### src/rtl/pla_enum_pkg.sv
// Shared types and constants for the PLA preimage enumerator.
package pla_enum_pkg;

  // Default number of function inputs and the last vector of a default sweep.
  localparam int N_IN_DEFAULT = 8;
  localparam int SWEEP_LAST   = 2**N_IN_DEFAULT - 1;

  // Sweep controller states.
  typedef enum logic [1:0] {
    IDLE  = 2'd0,
    SCAN  = 2'd1,
    FLUSH = 2'd2,
    DONE  = 2'd3
  } state_t;

endpackage

### src/rtl/enum_out_reg.sv
// Single-entry valid/ready output register. The owner may load only while
// free is high, so a held beat is never overwritten before it is accepted.
module enum_out_reg #(
  parameter int W = 8
) (
  input  logic         clk,
  input  logic         rst,
  input  logic         clr,
  input  logic         load,
  input  logic [W-1:0] d,
  input  logic         ready,
  output logic         valid,
  output logic [W-1:0] data,
  output logic         free
);

  // Empty, or its beat leaves at this edge.
  assign free = !valid || ready;

  // Hold one beat until the downstream handshake consumes it.
  always_ff @(posedge clk or posedge rst) begin
    // NOTE: every register here, data included, is reset so no stale vector
    // from an aborted sweep can ever be observed after rst.
    if (rst) begin
      valid <= 1'b0;
      data  <= '0;
    end else if (clr) begin
      valid <= 1'b0;
    end else if (load) begin
      valid <= 1'b1;
      data  <= d;
    end else if (valid && ready) begin
      valid <= 1'b0;
    end
  end

endmodule

### src/rtl/pla_preimage_enum.sv
// Sweeps every input vector of an external single-output function and
// streams out the vectors whose result equals the requested target value,
// then pulses done with the number of matches held on count.
module pla_preimage_enum
  import pla_enum_pkg::*;
#(
  parameter int N_IN  = N_IN_DEFAULT,
  parameter int CNT_W = N_IN + 1
) (
  input  logic             clk,
  input  logic             rst,
  input  logic             start,
  input  logic             target,
  output logic [N_IN-1:0]  f_x,
  input  logic             f_y,
  output logic             m_valid,
  input  logic             m_ready,
  output logic [N_IN-1:0]  m_data,
  output logic             busy,
  output logic             done,
  output logic [CNT_W-1:0] count
);

  // Final vector of the sweep: all ones, the sweep stops here without wrapping.
  localparam logic [N_IN-1:0] X_LAST = '1;

  state_t           state, next_state;
  logic [N_IN-1:0]  x_q;
  logic [CNT_W-1:0] count_q;
  logic             target_q;
  logic             done_q;

  logic match, free;
  logic accept, clr, load, advance, finish;

  assign match = (f_y == target_q);

  // State register.
  always_ff @(posedge clk or posedge rst) begin
    // NOTE: sequential state always uses non-blocking assignments so every
    // register sees the pre-edge values of the others.
    if (rst) state <= IDLE;
    else     state <= next_state;
  end

  // Next-state and per-cycle control decode.
  always_comb begin
    // NOTE: every output of this block gets a default first; a missed branch
    // would otherwise infer a latch.
    next_state = state;
    accept     = 1'b0;
    clr        = 1'b0;
    load       = 1'b0;
    advance    = 1'b0;
    finish     = 1'b0;
    unique case (state)
      IDLE, DONE: begin
        if (start) begin
          accept     = 1'b1;
          clr        = 1'b1;
          next_state = SCAN;
        end
      end
      SCAN: begin
        if (match) begin
          // A match waits for room; f_x is re-evaluated next cycle.
          if (free) begin
            load    = 1'b1;
            advance = 1'b1;
          end
        end else begin
          advance = 1'b1;
        end
        if (advance && (x_q == X_LAST)) next_state = FLUSH;
      end
      FLUSH: begin
        // Done only once the final beat has left the output register.
        if (!m_valid || m_ready) begin
          finish     = 1'b1;
          next_state = DONE;
        end
      end
      default: next_state = IDLE;
    endcase
  end

  // Sweep vector, match counter, target latch and done pulse.
  always_ff @(posedge clk or posedge rst) begin
    if (rst) begin
      x_q      <= '0;
      count_q  <= '0;
      target_q <= 1'b0;
      done_q   <= 1'b0;
    end else begin
      done_q <= finish;
      if (accept) begin
        target_q <= target;
        x_q      <= '0;
        count_q  <= '0;
      end else begin
        if (advance && (x_q != X_LAST)) x_q <= x_q + 1'b1;
        if (load) count_q <= count_q + CNT_W'(1);
      end
    end
  end

  enum_out_reg #(.W(N_IN)) u_out (
    .clk   (clk),
    .rst   (rst),
    .clr   (clr),
    .load  (load),
    .d     (x_q),
    .ready (m_ready),
    .valid (m_valid),
    .data  (m_data),
    .free  (free)
  );

  assign f_x   = x_q;
  assign busy  = (state == SCAN) || (state == FLUSH);
  assign done  = done_q;
  assign count = count_q;

endmodule

### config.mk
export PLATFORM = ihp-sg13g2
export DESIGN_NAME = pla_preimage_enum
export DESIGN_NICKNAME = d
export VERILOG_FILES = /design/src/rtl/pla_enum_pkg.sv /design/src/rtl/enum_out_reg.sv /design/src/rtl/pla_preimage_enum.sv
export SDC_FILE = /design/constraint.sdc
export NUM_CORES = 1
export LEC_CHECK = 0
export BUFFER_PORTS_ARGS = -buffer_cell sg13g2_buf_2
export CAP_MARGIN = 20
export CORE_ASPECT_RATIO = 1.4
export CORE_MARGIN = 18
export CORE_UTILIZATION = 40
export CTS_CLUSTER_DIAMETER = 120
export DETAILED_ROUTE_END_ITERATION = 10
export SLEW_MARGIN = 10
export SYNTH_ARGS = -nofsm -noshare
export SYNTH_HDL_FRONTEND = slang
export SYNTH_SLANG_ARGS = --single-unit
### constraint.sdc
create_clock -name clk -period 1.3 [get_ports clk]
set_input_delay 0.13 -clock clk [delete_from_list [all_inputs] [get_ports clk]]
set_output_delay 0.13 -clock clk [all_outputs]
set_load 0.05 [all_outputs]
==> metrics.md, run 1 <==
| Metric | Value |
|---|---|
| Post-CTS setup repair buffer count | 0 |
| Final Hold Vio Count | 0 |
| Largest net degree at the start of global routing | 9 |
| PortBufs | 33 |
| Layout cell share with drive strength beyond 1 | 0.231 |
| WL per Instance | between 20 and 30 um |
| Synth top cells by count | dfrbpq_1 (30), a21oi_1 (14), o21ai_1 (11) |
| Area delta synth->final | 18.4% |
| Ant diodes | 0 |
| Die H | 132 um |
| Synth top area share | 0.561 |
| Largest area contributor in the netlist | dfrbpq_1 |
| Max cap viols | 0 |
| Initial core utilization | 0.407 |
| Overflow after GRT | 0 |
| Critical path class | flop to flop |
| Number of global-route vias before repair | 1,269 |
| Post-DRT Antenna Nets | 0 |
| Slew @ Worst Pin | 0.338 ns |
| Max-fanout violation count | 0 |
| Final wirelength | between 5 and 6 mm |
| Die area | 13,800 um^2 |
| Tmin final | around 1.2 ns |
| Sequential-to-total area share from yosys stat | 0.561 |
| Most used cell, CP | buf_1 |
| Crit path max-delay cell type | dfrbpq_1 |
| Gate Count Post-Synth | 143 |
| Fin crit share | 0.892 |
| CTS Buf Count | 9 |
| Final setup fails | 0 |
| CTS tree | done |
| Synth cell types | 27 |
| Vias | about 1,300 |
| Clock root cell | buf_4 |
| Drt pass-1 iters | 4 |
| Gr usage total | 0.0553 |
| H-tree levels | 3 |
| Hold crit path type | input port to flop |
| Fin Clk Skew | 0.00304 ns |
| Startpoint class of the critical path | flop |
| Post-Syn Area | ~2600 um^2 |
| Synth Area per Inst | 18.3 um^2 |
| Critical path endpoint category | flop |
| Outcome | completed |
| Global-route wire length before repair | slightly above 8 mm |
| Tap cells | 0 |
| Post_cts resized | 0 |
| Crit path max fanout | 8 |
| RD Place Congestion | 0.496 |
| DRC viols | 0 |
| DPL Wire Length | roughly 4.2 mm |
| CP cell instances | xnor2_1 -> nand3_1 -> buf_1 -> buf_1 -> mux2_1 |
| CTS Buffer Depth | 2 |
| Final nets | about 200 |
| Hold WS | around 0.11 ns |
| Reg clk slew, reported paths | 0.04 ns |
| Most common cell in the netlist | dfrbpq_1 |
| Most used DFF post-synth | dfrbpq_1 |
| Worst skew pair latency | 0.21 ns |
| Lkg Pwr | 219 nW |
| Initial antenna violation count | 0 |
| #FFs+latches synth | 30 |
| Fmax | 862 MHz |
| Vias per cell | 6.49 |
| Slew Limit Fails | 0 |
| Peak VDD IR | 6.62 mV |
| Syn. warnings | 1 |
| Max stage delay on crit path | between 0.2 and 0.25 ns |
| Hold Buf Count CTS | 0 |
| Row count | 25 |
| Worst rel slew slack | 0.865 |
| Critical path data required time | 1.40 ns |
| Setup Total Neg Slack | 0 ns |
| IO Pins | 34 |
| PD cells | approximately 1300 nW/um^2 |
| Clock tree sinks | 30 |
| Crit path arrival time | 1.26 ns |
| Die span in x | 104 um |
| Net Count, Synth | roughly 150 |
| Placeable core region | 6440 um^2 |
| Iter 0 DRT Violations | between 100 and 150 |
| Top cells by area, synth | dfrbpq_1 (56%), a21oi_1 (4.8%), mux2_1 (4.2%), o21ai_1 (3.8%), nand3_1 (3.5%) |
| RSZ-0062 raised after global routing | false |
## cells by family (layout without fill, tap and decap cells)
kind of cell / Yosys count / in the layout / share of synthesized area
xor gates and xnor gates: 6 / 6 / 0.0332
AOI/OAI and AO/OA: 31 / 31 / 0.120
muxes: 6 / 6 / 0.0416
and+or+nand+nor: 57 / 57 / 0.208
DFF: 30 / 30 / 0.561
buffers and inverters: 13 / 65 / 0.0367
## registers in the layout, summed over array words and instances (netlist names)
| name | cells |
|---|---|
| u_out.valid | 1 |
| f_x | 8 |
| u_out.data | 8 |
| state | 2 |
| done | 1 |
| target_q | 1 |
| count | 9 |
## final cells by class
type                            instances  area (um^2)
Timing Repair Buffer                   45          386
Inverter                                9         49.0
Clock buffer                            9          131
Fill cell                             408         3340
Clock inverter                          2         10.9
Multi-Input combinational cell        100         1050
Sequential cell                        30         1470
## worst max-delay path: cells and delay by family, from the launching register on
kind,cells,cell delay [ns]
buffers and inverters,2,0.34
DFF,1,0.21
xor gates and xnor gates,1,0.19
muxes,1,0.16
and+or+nand+nor,1,0.15
## power breakdown
part,internal [mW],switching (mW)
logic,0.495,1.06
registers,1.75,0.225
clock network,0.257,0.207
total,2.51,1.49
## routing by layer
metal / wire length [um] / track usage / part of all wire
Metal3: 2200 / 0.0804 / 0.43
Metal2: 2650 / 0.149 / 0.52
Metal5: 0 / 0 / 0
Metal4: 272 / 0 / 0.053
## final timing paths
| kind | startpoint | cells after the start | end | slack (ns) |
|---|---|---|---|---|
| min in group asynchronous | rst | 2 | u_out.data[5] | 0.23 |
| max in group asynchronous | rst | 3 | state[1] | 0.76 |
| worst min-delay path | target | 2 | target_q | 0.11 |
| worst min register to register | u_out.data[4] | 2 | u_out.data[4] | 0.28 |
| worst max register to register | target_q | 5 | u_out.data[6] | 0.14 |
| worst max-delay path | target_q | 5 | u_out.data[6] | 0.14 |
## through the flow
step / cell area [um^2] / power, mW / setup WS, ns / cells / util
2_1_floorplan: 2620 / 3.08 / 0.215 / 143 / -
3_3_place_gp: 2960 / 3.52 / 0.230 / 184 / 0.459
3_5_place_dp: 2960 / 3.56 / 0.168 / 184 / 0.459
4_1_cts: 3100 / 4.03 / 0.158 / 195 / 0.481
5_1_grt: 3100 / 4.22 / 0.0514 / 195 / 0.481
6_report: 3100 / 4.00 / 0.140 / 195 / 0.481
## placed cells by master, fill, tap and decap left out
| cell type | count |
|---|---|
| a21oi_1 | 14 |
| a221oi_1 | 6 |
| and2_1 | 4 |
| and3_1 | 1 |
| and4_1 | 1 |
| buf_1 | 12 |
| buf_2 | 33 |
| buf_4 | 9 |
| dfrbpq_1 | 30 |
| inv_1 | 11 |
| mux2_1 | 6 |
| nand2_1 | 5 |
| nand2b_1 | 1 |
| nand2b_2 | 1 |
| nand3_1 | 10 |
| nand3b_1 | 1 |
| nand4_1 | 4 |
| nor2_1 | 10 |
| nor2b_1 | 2 |
| nor2b_2 | 1 |
| nor3_1 | 6 |
| nor3_2 | 1 |
| nor4_1 | 2 |
| o21ai_1 | 11 |
| or2_1 | 3 |
| or3_1 | 4 |
| xnor2_1 | 4 |
| xor2_1 | 2 |
(Power assumes the default switching activity.)
==> run 2: changes to the inputs <==
==> constraint.sdc (replaced) <==
create_clock -name clk -period 1.3 [get_ports clk]
set_input_delay 0.195 -clock clk [delete_from_list [all_inputs] [get_ports clk]]
set_output_delay 0.195 -clock clk [all_outputs]
set_load 0.05 [all_outputs]
==> metrics.md, run 2 (synthesis results as in run 1) <==
| Metric | Value |
|---|---|
| Vias per cell | 6.17 (-4.9%) |
| Ant diodes | 0 (unchanged) |
| Die span in x | 104 um (unchanged) |
| IO Pins | 34 (unchanged) |
| Drt pass-1 iters | 3 (-1) |
| Clk pwr share | 0.117 (about the same) |
| Initial antenna violation count | 0 (unchanged) |
| Grt Metal4 use | 0 (unchanged) |
| Global-route wire length before repair | 8.16 mm (-0.62%) |
| Layout cell share with drive strength beyond 1 | 0.235 (+0.00392) |
| Fmax | 888 MHz (+3.0%) |
| Reg clk slew, reported paths | 0.03 ns (about the same) |
| Row count | 25 (unchanged) |
| # fillers | 390 (-4.4%) |
| Initial core utilization | 0.407 (unchanged) |
| Gr busiest metal | Metal2 |
| Crit path max-delay cell type | dfrbpq_1 |
| Startpoint class of the critical path | flop |
| Post-CTS setup repair buffer count | 0 (unchanged) |
| Tmin final | 1.13 ns (-0.0337 ns) |
| DPL Wire Length | 4.01 mm (-3.8%) |
| Slew Limit Fails | 0 (unchanged) |
| Peak VDD IR | 8.66 mV (+31%) |
| Critical path endpoint category | primary output |
| CP cell instances | xnor2_1 -> buf_1 -> inv_1 -> buf_2 |
| CTS tree | done |
| RSZ-0062 raised after global routing | false |
| CTS Buf Count | 9 (unchanged) |
| GR Util Metal2 | 0.155 (+0.00629) |
| Final wirelength | 5.02 mm (-2.0%) |
| Worst hold stages | 2 (unchanged) |
| Fin crit share | 0.866 (-0.0260) |
| Final nets | 202 (+0.50%) |
| Max cap viols | 0 (unchanged) |
| Overflow after GRT | 0 (unchanged) |
| Post_cts resized | 0 (unchanged) |
| Cell Area, Placed | 2970 um^2 (+0.49%) |
| Die area | 13,800 um^2 (unchanged) |
| R2r startpoint | state[0] |
| CTS Buffer Depth | 2 (unchanged) |
| Worst R2R Path Depth | 5 (unchanged) |
| Worst skew pair latency | 0.22 ns (about the same) |
| P_sw | 1.49 mW (-0.35%) |
| Lkg Pwr | 221 nW (+1.1%) |
| Slew @ Worst Pin | 0.308 ns (-0.0297 ns) |
| Vias | 1,210 (-4.4%) |
| Placeable core region | 6440 um^2 (unchanged) |
| Max reg flops | 9 (unchanged) |
| PD cells | 1290 nW/um^2 (-0.24%) |
| Worst path bufs/invs | 3 (+1) |
| Most common cell after layout, fill and taps aside | buf_2 |
| WP depth | 4 (-1) |
| Number of global-route vias before repair | 1,226 (-3.4%) |
| Internal power | 2.52 mW (+0.57%) |
| Die H | 132 um (unchanged) |
| GR Layer Usage Metal3 | 0.0788 (-0.00160) |
| Hold_sp | target |
| Final Hold Vio Count | 0 (unchanged) |
| Final setup fails | 0 (unchanged) |
| Setup Total Neg Slack | 0 ns (unchanged) |
| Design area | 3120 um^2 (+0.47%) |
| Max stage delay on crit path | 0.25 ns (+0.04 ns) |
| Hold Buf Count CTS | 0 (unchanged) |
| Tap cells | 0 (unchanged) |
| Switching Fraction | 0.371 (-0.00214) |
| Fin Clk Skew | 0.00484 ns (+0.00180 ns) |
| DRC viols | 0 (unchanged) |
| Combinational share of power | 0.389 (about the same) |
| Clock tree sinks | 30 (unchanged) |
| Worst Setup SP | state[1] |
| WL per Instance | 25.6 um (-2.5%) |
| Top delay family on crit path | buffers and inverters |
| Flop pwr share | 0.494 (about the same) |
| H-tree levels | 3 (unchanged) |
| Worst rel slew slack | 0.877 (+0.0118) |
| Crit path arrival time | 0.93 ns (-0.33 ns) |
| Most frequent cells in the layout | buf_2 (33), dfrbpq_1 (30), a21oi_1 (14) |
| Post-DRT Antenna Nets | 0 (unchanged) |
| Area delta synth->final | 18.9% |
| Critical path data required time | 1.11 ns (-0.29 ns) |
| Largest net degree at the start of global routing | 9 (unchanged) |
| Hold crit path type | input port to flop |
| RD Place Congestion | 0.504 (+1.4%) |
| Clock root cell | buf_4 |
| Iter 0 DRT Violations | 69 (-51%) |
| FF-to-FF setup slack | 0.22 ns (+0.08 ns) |
| PortBufs | 33 (unchanged) |
| Gr usage total | 0.0562 (+0.000911) |
| Outcome | completed |
| Crit path max fanout | 6 (-2) |
| Max-fanout violation count | 0 (unchanged) |
| Critical path class | flop to primary output |
==> run 2: cell count changes in the layout (fill, tap and decap cells not counted), sizes merged <==
cell | previous run | this run
buf | 54 | 55
==> run 2: per-layer routing <==
metal	wire length (um)	up-vias
Metal3	2020	28
Metal1	-	645
Metal4	117	0
Metal2	2880	537
Metal5	0	-
==> run 2: path summary, 6_finish.rpt <==
check / to
setup reg to reg: u_out.data[6]
setup / recovery: busy
hold reg to reg: u_out.data[0]
hold / removal: target_q
max in group asynchronous: state[1]
min in group asynchronous: count[5]
==> run 2: power groups by stage <==
stage	combinational [mW]	sequential (mW)	clock [mW]
final	1.56	1.98	0.468
after global routing	1.69	2.02	0.531
after CTS	1.58	1.98	0.485
after detailed placement	1.57	2.00	0
after global placement	1.55	1.98	0
after floorplan	0.584	2.49	0
==> run 2: metrics by stage <==
stage	hold slack [ns]	util	setup slack, ns	power, mW	std cells
global placement	0.272	0.462	0.204	3.53	185
detailed placement	0.276	0.462	0.180	3.57	185
finish	0.172	0.484	0.174	4.01	196
floorplan	0.277	-	0.215	3.08	143
CTS	0.159	0.484	0.151	4.05	196
global route	0.145	0.484	0.0697	4.24	196
==> run 2: worst register-to-register path, stage delays in order (launching register included) <==
cell      delay, ns
dfrbpq_1       0.24
nor2b_2        0.17
nand3_1        0.13
buf_4          0.13
buf_1          0.14
mux2_1         0.16
==> run 2: layout make-up <==
cell class                 instances  area (um^2)  share of cell area
clock buffer                       9          131              0.0419
clock inverter                     2         10.9             0.00349
inverter                           9         49.0              0.0157
multi-input combinational        100         1050               0.338
sequential                        30         1470               0.472
timing repair buffer              46          401               0.129
